`config.mk`:
```
export PLATFORM = asap7
export DESIGN_NAME = timer16_flat
export DESIGN_NICKNAME = d
export VERILOG_FILES = /design/src/rtl/timer16_if.sv /design/src/rtl/timer16.sv /design/src/flat_wrapper.sv
export SDC_FILE = /design/constraint.sdc
export NUM_CORES = 1
export LEC_CHECK = 0
export ABC_CLOCK_PERIOD_IN_PS = 765
export BUFFER_PORTS_ARGS = -buffer_cell BUFx2_ASAP7_75t_R
export CAP_MARGIN = 20
export CORE_MARGIN = 1.2
export CORE_UTILIZATION = 65
export CORNER = TC
export DETAILED_ROUTE_END_ITERATION = 10
export GPL_TIMING_DRIVEN = 1
export PLACE_DENSITY = 0.95
export REMOVE_ABC_BUFFERS = 1
export SETUP_SLACK_MARGIN = 20.0
export SYNTH_ARGS = -nofsm -noshare
export SYNTH_HDL_FRONTEND = slang
export SYNTH_SLANG_ARGS = --single-unit
```
`constraint.sdc`:
```
# times in ps, capacitances in fF
create_clock -name clk -period 765 [get_ports clk]
set_clock_uncertainty 20 [all_clocks]
set_input_delay 153 -clock clk [delete_from_list [all_inputs] [get_ports clk]]
set_output_delay 153 -clock clk [all_outputs]
set_load 3 [all_outputs]
```
`src/rtl/timer16_if.sv`:
```
// CPU-side register bus for the timer16 peripheral: decode enable, strobes,
// register offset and the two data paths.
interface timer16_if;
    logic       ce;
    logic       wren;
    logic       rden;
    logic [3:0] addr;
    logic [7:0] data_in;
    logic [7:0] data_out;

    modport master (
        output ce, wren, rden, addr, data_in,
        input  data_out
    );

    modport slave (
        input  ce, wren, rden, addr, data_in,
        output data_out
    );
endinterface

```
`src/rtl/timer16.sv`:
```
// 16-bit down-counting timer with 8-bit prescaler, auto-reload or one-shot mode,
// sticky overflow flag and active-low interrupt, mapped as 16 byte registers.
module timer16 #(
    parameter logic [7:0]  PRESC_RST  = 8'hFF,
    parameter logic [15:0] RELOAD_RST = 16'hFFFF
) (
    input  logic      clk,
    input  logic      rst_n,
    timer16_if.slave  bus,
    output logic      irq_n,
    output logic      ovf_pulse
);

    localparam logic [3:0] A_CTRL     = 4'h0;
    localparam logic [3:0] A_PRESC    = 4'h1;
    localparam logic [3:0] A_RELOAD_L = 4'h2;
    localparam logic [3:0] A_RELOAD_H = 4'h3;
    localparam logic [3:0] A_COUNT_L  = 4'h4;
    localparam logic [3:0] A_COUNT_H  = 4'h5;
    localparam logic [3:0] A_STATUS   = 4'h6;

    logic        en_r;
    logic        auto_r;
    logic        irq_en_r;
    logic [7:0]  presc_r;
    logic [7:0]  presc_cnt_r;
    logic [15:0] reload_r;
    logic [15:0] count_r;
    logic [7:0]  shadow_r;
    logic        ovf_r;
    logic        ovf_pulse_r;

    logic        wr_s;
    logic        rd_s;
    logic        wr_ctrl_s;
    logic        wr_presc_s;
    logic        wr_rel_l_s;
    logic        wr_rel_h_s;
    logic        wr_status_s;
    logic        rd_count_l_s;
    logic        tick_s;
    logic        underflow_s;
    logic        en_rise_s;

    assign wr_s         = bus.ce & bus.wren;
    assign rd_s         = bus.ce & bus.rden;
    assign wr_ctrl_s    = wr_s & (bus.addr == A_CTRL);
    assign wr_presc_s   = wr_s & (bus.addr == A_PRESC);
    assign wr_rel_l_s   = wr_s & (bus.addr == A_RELOAD_L);
    assign wr_rel_h_s   = wr_s & (bus.addr == A_RELOAD_H);
    assign wr_status_s  = wr_s & (bus.addr == A_STATUS);
    assign rd_count_l_s = rd_s & (bus.addr == A_COUNT_L);

    assign tick_s      = en_r & (presc_cnt_r == 8'h00);
    // A RELOAD_H write on the tick edge takes priority, so it also suppresses underflow.
    assign underflow_s = tick_s & (count_r == 16'h0000) & ~wr_rel_h_s;
    assign en_rise_s   = wr_ctrl_s & bus.data_in[0] & ~en_r;

    // Control, prescaler and reload registers written by the CPU.
    always_ff @(posedge clk or negedge rst_n) begin
        if (!rst_n) begin
            en_r     <= 1'b0;
            auto_r   <= 1'b0;
            irq_en_r <= 1'b0;
            presc_r  <= PRESC_RST;
            reload_r <= RELOAD_RST;
        end else begin
            if (wr_ctrl_s) begin
                en_r     <= bus.data_in[0];
                auto_r   <= bus.data_in[1];
                irq_en_r <= bus.data_in[2];
            end else if (underflow_s && !auto_r) begin
                en_r <= 1'b0;
            end
            if (wr_presc_s) begin
                presc_r <= bus.data_in;
            end
            if (wr_rel_l_s) begin
                reload_r[7:0] <= bus.data_in;
            end
            if (wr_rel_h_s) begin
                reload_r[15:8] <= bus.data_in;
            end
        end
    end

    // Prescaler and main down-counter.
    always_ff @(posedge clk or negedge rst_n) begin
        if (!rst_n) begin
            presc_cnt_r <= PRESC_RST;
            count_r     <= RELOAD_RST;
        end else begin
            if (wr_rel_h_s || en_rise_s) begin
                presc_cnt_r <= presc_r;
            end else if (tick_s) begin
                presc_cnt_r <= presc_r;
            end else if (en_r) begin
                presc_cnt_r <= presc_cnt_r - 8'd1;
            end

            if (wr_rel_h_s) begin
                count_r <= {bus.data_in, reload_r[7:0]};
            end else if (tick_s) begin
                if (count_r != 16'h0000) begin
                    count_r <= count_r - 16'd1;
                end else if (auto_r) begin
                    count_r <= reload_r;
                end else begin
                    count_r <= 16'h0000;
                end
            end
        end
    end

    // Overflow flag, underflow pulse and COUNT_H shadow capture.
    always_ff @(posedge clk or negedge rst_n) begin
        if (!rst_n) begin
            ovf_r       <= 1'b0;
            ovf_pulse_r <= 1'b0;
            shadow_r    <= 8'h00;
        end else begin
            if (underflow_s) begin
                ovf_r <= 1'b1;
            end else if (wr_status_s && bus.data_in[0]) begin
                ovf_r <= 1'b0;
            end
            ovf_pulse_r <= underflow_s;
            if (rd_count_l_s) begin
                shadow_r <= count_r[15:8];
            end
        end
    end

    assign irq_n     = ~(ovf_r & irq_en_r);
    assign ovf_pulse = ovf_pulse_r;

    // Register read mux; idle bus reads as zero.
    always_comb begin
        bus.data_out = 8'h00;
        if (rd_s) begin
            case (bus.addr)
                A_CTRL:     bus.data_out = {5'b00000, irq_en_r, auto_r, en_r};
                A_PRESC:    bus.data_out = presc_r;
                A_RELOAD_L: bus.data_out = reload_r[7:0];
                A_RELOAD_H: bus.data_out = reload_r[15:8];
                A_COUNT_L:  bus.data_out = count_r[7:0];
                A_COUNT_H:  bus.data_out = shadow_r;
                A_STATUS:   bus.data_out = {7'b0000000, ovf_r};
                default:    bus.data_out = 8'h00;
            endcase
        end else begin
            bus.data_out = 8'h00;
        end
    end

endmodule

```
`src/flat_wrapper.sv`:
```
// flat-port wrapper written by rule: the top's interface ports become plain ports
module timer16_flat 
#(
    parameter logic [7:0]  PRESC_RST  = 8'hFF,
    parameter logic [15:0] RELOAD_RST = 16'hFFFF
)
  (clk, rst_n, irq_n, ovf_pulse, bus_ce, bus_wren, bus_rden, bus_addr, bus_data_in, bus_data_out);
  timer16_if bus_i ();
  input  logic clk;
  input  logic rst_n;
  output logic irq_n;
  output logic ovf_pulse;
  input wire logic [$bits(bus_i.ce)-1:0] bus_ce;
  input wire logic [$bits(bus_i.wren)-1:0] bus_wren;
  input wire logic [$bits(bus_i.rden)-1:0] bus_rden;
  input wire logic [$bits(bus_i.addr)-1:0] bus_addr;
  input wire logic [$bits(bus_i.data_in)-1:0] bus_data_in;
  output wire logic [$bits(bus_i.data_out)-1:0] bus_data_out;
  assign bus_i.ce = bus_ce;
  assign bus_i.wren = bus_wren;
  assign bus_i.rden = bus_rden;
  assign bus_i.addr = bus_addr;
  assign bus_i.data_in = bus_data_in;
  assign bus_data_out = bus_i.data_out;
  timer16 #(.PRESC_RST(PRESC_RST), .RELOAD_RST(RELOAD_RST)) u_core (.clk(clk), .rst_n(rst_n), .bus(bus_i), .irq_n(irq_n), .ovf_pulse(ovf_pulse));
endmodule
```
**Yosys cells after proc, flatten, opt, wreduce, memory -nomap -nowiden**

Cells that the tools add are included.

- Memory bits (writable): 0
- Output and inout port bits: 10
- ROM bits: 0
- Register bits: 61
- Logic and storage cells: 61
- Input bits: 17
- Bits in latches: 0
- Memories: 0

- Eq/ne operators: 6
- $mul: 0
- Add/subtract/negate cells: 2
- Shift operators: 0
- Magnitude comparators: 0
- Div/mod/pow operators: 0
- Reductions and logical operators: 12
- Bitwise gates (word level): 17
- Mux-type cells: 13

Operator list:

| cell | number |
|---|---|
| $mux 16 | 4 |
| $pmux 8 s7 | 1 |
| $mux 8 | 4 |
| $logic_not 16->1 | 1 |
| $reduce_bool 16->1 | 1 |
| $sub 16x1->16 const B | 1 |
| $and 1x1->1 | 14 |
| $eq 4x3->1 const B | 3 |
| $eq 4x2->1 const B | 2 |
| $logic_not 8->1 | 1 |
| $sub 8x1->8 const B | 1 |
| $reduce_bool 2->1 | 3 |
| $eq 4x1->1 const B | 1 |
| $logic_not 4->1 | 1 |
| $mux 1 | 4 |
| $not 1->1 | 3 |
| $reduce_bool 3->1 | 1 |
| $logic_and 1x1->1 | 2 |
| $logic_not 1->1 | 1 |
| $logic_or 1x1->1 | 1 |

**Longest topological paths before layout**

Gate-level depths: netlist (run 1).

- Depth after elaboration: 7
- Depth in mapped cells: 8
- Mapped depth without buffers: 5

**Worst setup path before layout (run 1)**

No wires, ideal clock.

- Kind: input to output
- Start point: input port bus_addr[0]
- End point: output port bus_data_out[7]
- Stages: 6
- Required time: 592.0 ps
- Path buffers: 1
- Arrival time: 331.4 ps
- Path slack: 260.6 ps
- Cell sequence: BUFx3 > INVx1 > OR4x1 > OA22x2 > OA211x2 > NOR2x1

- Word-level cells in the longest chain between the ends: 3
- Elaborated cells between the ends (all ways): 9
- Those cells by class: eq/ne: 6; mux: 2; reduce/logical: 1

Ends and longest elaborated chain:

| item | line | source |
|---|---|---|
| start: declaration | flat_wrapper.sv:16 | `input wire logic [$bits(bus_i.addr)-1:0] bus_addr;` |
| $eq 4x3->1, or another cell as far along | timer16.sv:141 | `case (bus.addr)` |
| $pmux 8 s7 (*) | timer16.sv:141 |  |
| $mux 8 (*) | timer16.sv:140 | `if (rd_s) begin` |
| end: declaration | flat_wrapper.sv:18 | `output wire logic [$bits(bus_i.data_out)-1:0] bus_data_out;` |

Mark *: on every way between the ends. The rest lies on a longest branch, timed or not.

**Final worst setup path (run 1)**

Ends and elaborated chain as after synthesis.

==> results.md, run 1 <==
* Outcome: completed
* Average vias per placed instance at ~8
* Leakage power at 43.9 nW
* Pin count of the biggest net entering global routing at 33
* Worst-Skew Late Latency at 65 ps
* Drt pass-1 iters at 4
* Yosys cell types at between 40 and 50
* Crit-path most repeated cell: BUFx2
* Synth Instances at 386
* Clk pin slew, worst setup/hold paths at 32 ps
* Avg WL per Cell at roughly 2.4 um
* Layout cell share with drive strength beyond 1 at 0.304
* Initial detailed-routing violation count at 200
* M3 WL at 630 um
* Critical path class: input port to primary output
* Switching part of the total at 0.356
* Largest cells by area after synthesis: DFFASRHQNx1 41%, OA21x2 6.2%, NAND2x1 5.9%
* M4 wire length at 206 um
* Post-synthesis async set-or-reset flop share at 1.00
* Power Density at about 4300 nW/um2
* Min-delay worst type: flop to flop
* Die height at 11.7 um
* Synth Warn # at 1
* Slowest CP cell: OR4x1
* Max frequency at 1820 MHz
* First-pass GRT wire length at about 2000 um
* Clock sinks at 61
* H-tree depth at 3
* IO Port Bufs at 26
* CTS Buf Count at 9
* Slew @ Worst Pin at 187 ps
* Int Power at roughly 170 uW
* Placed cell count at approximately 520
* Initial Utilization at 0.681
* Total negative setup slack at 0 ps
* Core area at 82.3 um2
* Worst Path Required at 592 ps
* RSZ-0062 raised after global routing: false
* # setup viols final at 0
* Clk pwr share at 0.250
* IO Count at 27
* Cell area after synthesis at approximately 56 um2
* DRC viols at 0
* DP Wirelength at 942 um
* Final Cycle Share at 0.717
* DIE AREA at 137 um2
* Via count at between 4,000 and 5,000
* Hold Vio Cnt, Final at 0
* Top cell type's share of synthesized area at 0.413
* CTS tree: done
* Crit. End Element: primary output
* CTS resizes at 0
* Register area share after synthesis at 0.413
* Synthesis-stage register bit count at just over 60
* Gpl congestion at 0.640
* Most area-hungry cell type in the Yosys netlist: DFFASRHQNx1
* Post-synth top cells: 61 x DFFASRHQNx1, 38 x INVx1, 38 x NAND2x1
* Post-route ant nets at 0
* Seq pwr share at 0.504
* Max rail drop VDD at 1410 uV
* Root Driver: BUFx2
* Die X at roughly 12 um
* Cell with the most instances after synthesis: DFFASRHQNx1
* Switching pwr at 94.8 uW
* Num rows at 33
* CP Max Fanout at 10
* Area grow syn2layout at 10.8%
* Ant diodes at 0
* All-Layer GR Usage at 0.114
* Non-filler cells, final at 533
* Drt total wl at 1260 um
* Synthesized area per cell at 0.145 um2
* Arr. time, crit path at around 380 ps
* Vias in the first global route at ~3,700
* Hold-fix buffers, CTS at 0
* Grt ovf at 0
* CP cell instances: BUFx2, INVx1, OR4x1, OA22x2, OA211x2, NOR2x1, BUFx2
* Nets at 479
* Max clock buf depth at 2
* M2 WL at 382 um
* Max-cap viol count at 0
* Post-CTS setup buffers at 0
* Post-synth top flop: DFFASRHQNx1
* Largest stage delay, worst path at 58 ps
* Max-slew violation count at 0
* Slew margin rel. at 0.417
* Startpoint Class: input port
* Combinational cell fraction of total power at 0.246
* Minimum clock period at 548 ps
[worst paths after layout]
| kind | startpoint | endpoint | slack [ps] | depth (start not counted) |
|---|---|---|---|---|
| worst min register to register | u_core.shadow_r[2] | u_core.shadow_r[2] | 36 | 1 |
| min in group asynchronous | rst_n | u_core.shadow_r[3] | 98 | 1 |
| worst min-delay path | u_core.shadow_r[2] | u_core.shadow_r[2] | 36 | 1 |
| worst max register to register | u_core.presc_cnt_r[0] | u_core.count_r[6] | 374 | 5 |
| worst max-delay path | bus_addr[0] | bus_data_out[7] | 217 | 7 |
| max in group asynchronous | rst_n | u_core.count_r[10] | 467 | 2 |
[layer usage]
layer	GRT usage	share of wire
M2	0.270	0.30
M3	0.222	0.50
M4	0.0338	0.16
M5	0.0328	0.029
M6	0	0.0016
M7	0	0
[logic make-up after synthesis]
logic type / synth area share
AO/OA/AOI/OAI: 0.279
buffers and inverters: 0.0661
other: 0.000780
AND/OR/NAND/NOR: 0.236
XOR/XNOR: 0.00572
flip-flops: 0.413
[final cells by class]
cell class	count	area [um2]
Inverter	38	1.66
Timing Repair Buffer	27	1.98
Tap cell	66	1.92
Multi-Input combinational cell	264	29.2
Sequential cell	61	23.1
Clock buffer	12	1.24
Tie cell	61	2.67
Fill cell	400	20.2
Clock inverter	4	0.335
[critical path, delay by kind of cell]
kind / cells / cell delay (ps)
buffers and inverters: 3 / 77
AOI/OAI and AO/OA: 2 / 73
and+or+nand+nor: 2 / 70
[through the flow]
| step | power [mW] | hold WS [ps] | instance area (um2) | utilization | setup slack, ps |
|---|---|---|---|---|---|
| after floorplan | 0.184 | 35.0 | 56.6 | - | 280 |
| final | 0.266 | 36.2 | 62.1 | 0.755 | 217 |
| after CTS | 0.264 | 36.3 | 62.1 | 0.755 | 219 |
| after global placement | 0.198 | 38.4 | 60.5 | 0.736 | 224 |
| after detailed placement | 0.200 | 38.3 | 60.5 | 0.736 | 220 |
| after global routing | 0.272 | 37.7 | 62.1 | 0.755 | 209 |
[registers in the layout, summed over array words and instances (netlist names), 8 cells and up]
register	flops
u_core.presc_r	8
u_core.count_r	16
u_core.shadow_r	8
u_core.reload_r	16
u_core.presc_cnt_r	8
[power by group through the flow]
stage	logic [mW]	registers, mW	clock network, mW
floorplan	0.0536	0.131	0
global placement	0.0626	0.136	0
detailed placement	0.0643	0.136	0
CTS	0.0645	0.133	0.0660
global route	0.0681	0.135	0.0694
finish	0.0654	0.134	0.0665
[cell usage in the layout, fill, tap and decap left out, drive strengths merged]
master	synthesis	final
AND2	18	18
AND3	14	14
AND4	10	10
AND5	8	8
AO21	30	30
AO22	2	2
AO221	9	9
AO222	3	3
AO31	1	1
AO32	1	1
AOI21	17	17
AOI211	2	2
BUF	22	39
DFFASRHQN	61	61
INV	38	42
NAND2	38	38
NAND3	2	2
NOR2	12	12
NOR3	2	2
OA21	34	34
OA211	8	8
OA22	9	9
OA222	6	6
OA31	1	1
OAI21	4	4
OAI22	5	5
OR2	7	7
OR3	7	7
OR4	8	8
OR5	4	4
TIEHI	1	61
XNOR2	2	2
Note: power is estimated with default switching activity, not from simulation.
==> run 2: changes to the inputs <==
--- a/config.mk
+++ b/config.mk
@@ -5,15 +5,15 @@
 export SDC_FILE = /design/constraint.sdc
 export NUM_CORES = 1
 export LEC_CHECK = 0
-export ABC_CLOCK_PERIOD_IN_PS = 765
+export ABC_CLOCK_PERIOD_IN_PS = 541
 export BUFFER_PORTS_ARGS = -buffer_cell BUFx2_ASAP7_75t_R
 export CAP_MARGIN = 20
 export CORE_MARGIN = 1.2
-export CORE_UTILIZATION = 65
+export CORE_UTILIZATION = 61
 export CORNER = TC
 export DETAILED_ROUTE_END_ITERATION = 10
 export GPL_TIMING_DRIVEN = 1
-export PLACE_DENSITY = 0.95
+export PLACE_DENSITY = 0.92
 export REMOVE_ABC_BUFFERS = 1
 export SETUP_SLACK_MARGIN = 20.0
 export SYNTH_ARGS = -nofsm -noshare
==> constraint.sdc (replaced) <==
# times in ps, capacitances in fF
create_clock -name clk -period 541 [get_ports clk]
set_clock_uncertainty 20 [all_clocks]
set_input_delay 108.2 -clock clk [delete_from_list [all_inputs] [get_ports clk]]
set_output_delay 108.2 -clock clk [all_outputs]
set_load 3 [all_outputs]
==> run 2 against run 1 <==
Net effect:
- worst setup slack lost 130 ps
- sequential share of layout area fell by 0.078 points
- critical endpoint unchanged
- global-route usage decreased by 0.87 points
- register-to-register slack got worse by 220 ps
- worst hold slack improved by 1.7 ps
- flip-flop and latch count is the same
- combinational power is 41% higher
- sequential power increased by 42%
- core utilization down 4.2 points
- wire length is essentially flat
==> results.md, run 2 (synthesis results as in run 1) <==
* Average vias per placed instance at 8.01 (was 8.02)
* CTS resizes at 0 (unchanged)
* Most frequent cells in the layout: 61 x DFFASRHQNx1, 61 x TIEHIx1, 38 x INVx1, 38 x NAND2x1, 36 x BUFx2 (was 61 x DFFASRHQNx1, 61 x TIEHIx1, 38 x INVx1, 38 x NAND2x1, 35 x BUFx2)
* RSZ-0062 raised after global routing: false (unchanged)
* IO Port Bufs at 26 (unchanged)
* GR Layer Usage M3 at 0.215 (was 0.222)
* CTS Buf Count at 9 (unchanged)
* Vias in the first global route at 3,742 (was 3,749)
* Largest stage delay, worst path at 58 ps (about the same)
* Drt pass-1 iters at 5 (was 4)
* First-pass GRT wire length at 1970 um (was 1960 um)
* Leakage power at 44.1 nW (was 43.9 nW)
* Hold Vio Cnt, Final at 0 (unchanged)
* Drt total wl at 1260 um (about the same)
* # setup viols final at 0 (unchanged)
* Core area at 87.2 um2 (was 82.3 um2)
* GRT busiest layer: M2 (unchanged)
* H-tree depth at 3 (unchanged)
* Outcome: completed (unchanged)
* CP cell instances: BUFx2, INVx1, OR4x1, OA22x2, OA211x2, NOR2x1, BUFx2 (unchanged)
* Slew margin rel. at 0.466 (was 0.417)
* Critical path class: input port to primary output (unchanged)
* DP Wirelength at 951 um (was 942 um)
* Power Density at 6010 nW/um2 (was 4280 nW/um2)
* Design Power at 374 uW (was 266 uW)
* Startpoint Class: input port (unchanged)
* Area grow syn2layout at 11.1% (was 10.8%)
* Max frequency at 2180 MHz
* Setup WS post-layout at 82.1 ps (was 217 ps)
* CTS tree: done (unchanged)
* Max clock buf depth at 2 (unchanged)
* All-Layer GR Usage at 0.105 (was 0.114)
* Max-slew violation count at 0 (unchanged)
* Min-delay worst type: flop to flop (unchanged)
* Minimum clock period at 459 ps
* DRC viols at 0 (unchanged)
* Crit-path most repeated cell: BUFx2 (unchanged)
* M2 Usage GRT at 0.236 (was 0.270)
* Crit. End Element: primary output (unchanged)
* Dpl cell area at 60.7 um2 (was 60.5 um2)
* M4 Usage GRT at 0.0286 (was 0.0338)
* Initial detailed-routing violation count at 214 (was 200)
* Slew @ Worst Pin at 171 ps (was 187 ps)
* Final Cycle Share at 0.848
* Avg WL per Cell at 2.36 um (about the same)
* Total negative setup slack at 0 ps (unchanged)
* IO Count at 27 (unchanged)
* Place WS at 86.3 ps (was 220 ps)
* Slowest CP cell: OR4x1 (unchanged)
* Nets at 480 (was 479)
* Hold Worst Slack at 37.9 ps (was 36.2 ps)
* CP Buf/Inv Count at 3 (unchanged)
* Initial Utilization at 0.642 (was 0.681)
* Gpl congestion at 0.632 (was 0.640)
* CP delay by family, top: buffers and inverters (unchanged)
* Arr. time, crit path at 331 ps (was 375 ps)
* Die X at 12.0 um (was 11.7 um)
* Layout cell share with drive strength beyond 1 at 0.304 (unchanged)
* CP Max Fanout at 10 (unchanged)
* Clk pin slew, worst setup/hold paths at 31 ps (was 32 ps)
* Worst-Skew Late Latency at 65 ps (about the same)
* Fill cells at 419 (was 400)
* Final Cell Area at 62.2 um2 (was 62.1 um2)
* Num rows at 34 (was 33)
* Root Driver: BUFx2 (unchanged)
* Clock sinks at 61 (unchanged)
* Grt ovf at 0 (unchanged)
* Ant diodes at 0 (unchanged)
* DIE AREA at 144 um2 (was 137 um2)
* Max rail drop VDD at 2090 uV (was 1410 uV)
* Die height at 12.0 um (was 11.7 um)
* Post-CTS setup buffers at 0 (unchanged)
* Top flop regs: u_core.count_r: 16 flops, u_core.reload_r: 16 flops (unchanged)
* Worst Path Required at 413 ps (was 592 ps)
* Max-cap viol count at 0 (unchanged)
* Via count at 4,288 (was 4,272)
* Post-route ant nets at 0 (unchanged)
* Hold-fix buffers, CTS at 0 (unchanged)
* Pin count of the biggest net entering global routing at 33 (unchanged)
-- run 2: cell count changes in the layout (fill, tap and decap cells not counted), sizes merged --
cell	before	now
INV	42	40
BUF	39	41
-- run 2: layout make-up --
cell class / instances / area (um2) / area share
Clock buffer: 13 / 1.34 / 0.0216
Multi-Input combinational cell: 264 / 29.2 / 0.469
Tie cell: 61 / 2.67 / 0.0429
Clock inverter: 2 / 0.160 / 0.00258
Timing Repair Buffer: 28 / 2.13 / 0.0342
Tap cell: 68 / 1.98 / 0.0319
Inverter: 38 / 1.66 / 0.0267
Sequential cell: 61 / 23.1 / 0.372
-- run 2: worst register-to-register path: cells and delay by family (launching register included) --
family,cells,stage delay [ps]
AO/OA/AOI/OAI,1,33
flip-flops,1,91
AND/OR/NAND/NOR,4,226
-- run 2: worst paths after layout --
kind / start / endpoint / slack (ps) / cells after the start
setup / recovery: bus_addr[0] / bus_data_out[7] / 82 / 7
hold / removal: u_core.shadow_r[7] / u_core.shadow_r[7] / 38 / 1
setup reg to reg: u_core.presc_cnt_r[0] / u_core.count_r[1] / 152 / 5
hold reg to reg: u_core.shadow_r[7] / u_core.shadow_r[7] / 38 / 1
max in group asynchronous: rst_n / u_core.count_r[4] / 326 / 2
min in group asynchronous: rst_n / u_core.shadow_r[6] / 50 / 1
-- run 2: per-layer routing --
metal  vias to the layer above  routed length [um]  share of wire
M7                           -                   0              0
M3                         428                 640           0.51
M1                        1496                   -              -
M5                           0                  38          0.030
M6                           0                   0              0
M4                          44                 185           0.15
M2                        2320                 395           0.31
-- run 2: stage by stage --
step           std cells   util
2_1_floorplan        424      -
3_3_place_gp         520  0.696
3_5_place_dp         520  0.696
4_1_cts              535  0.713
5_1_grt              535  0.713
6_report             535  0.713
-- run 2: power breakdown --
| group | switching (mW) | leakage [nW] | internal (mW) |
|---|---|---|---|
| clock network | 0.0488 | 1.78 | 0.0431 |
| logic | 0.0435 | 31.1 | 0.0489 |
| registers | 0.0382 | 11.2 | 0.152 |
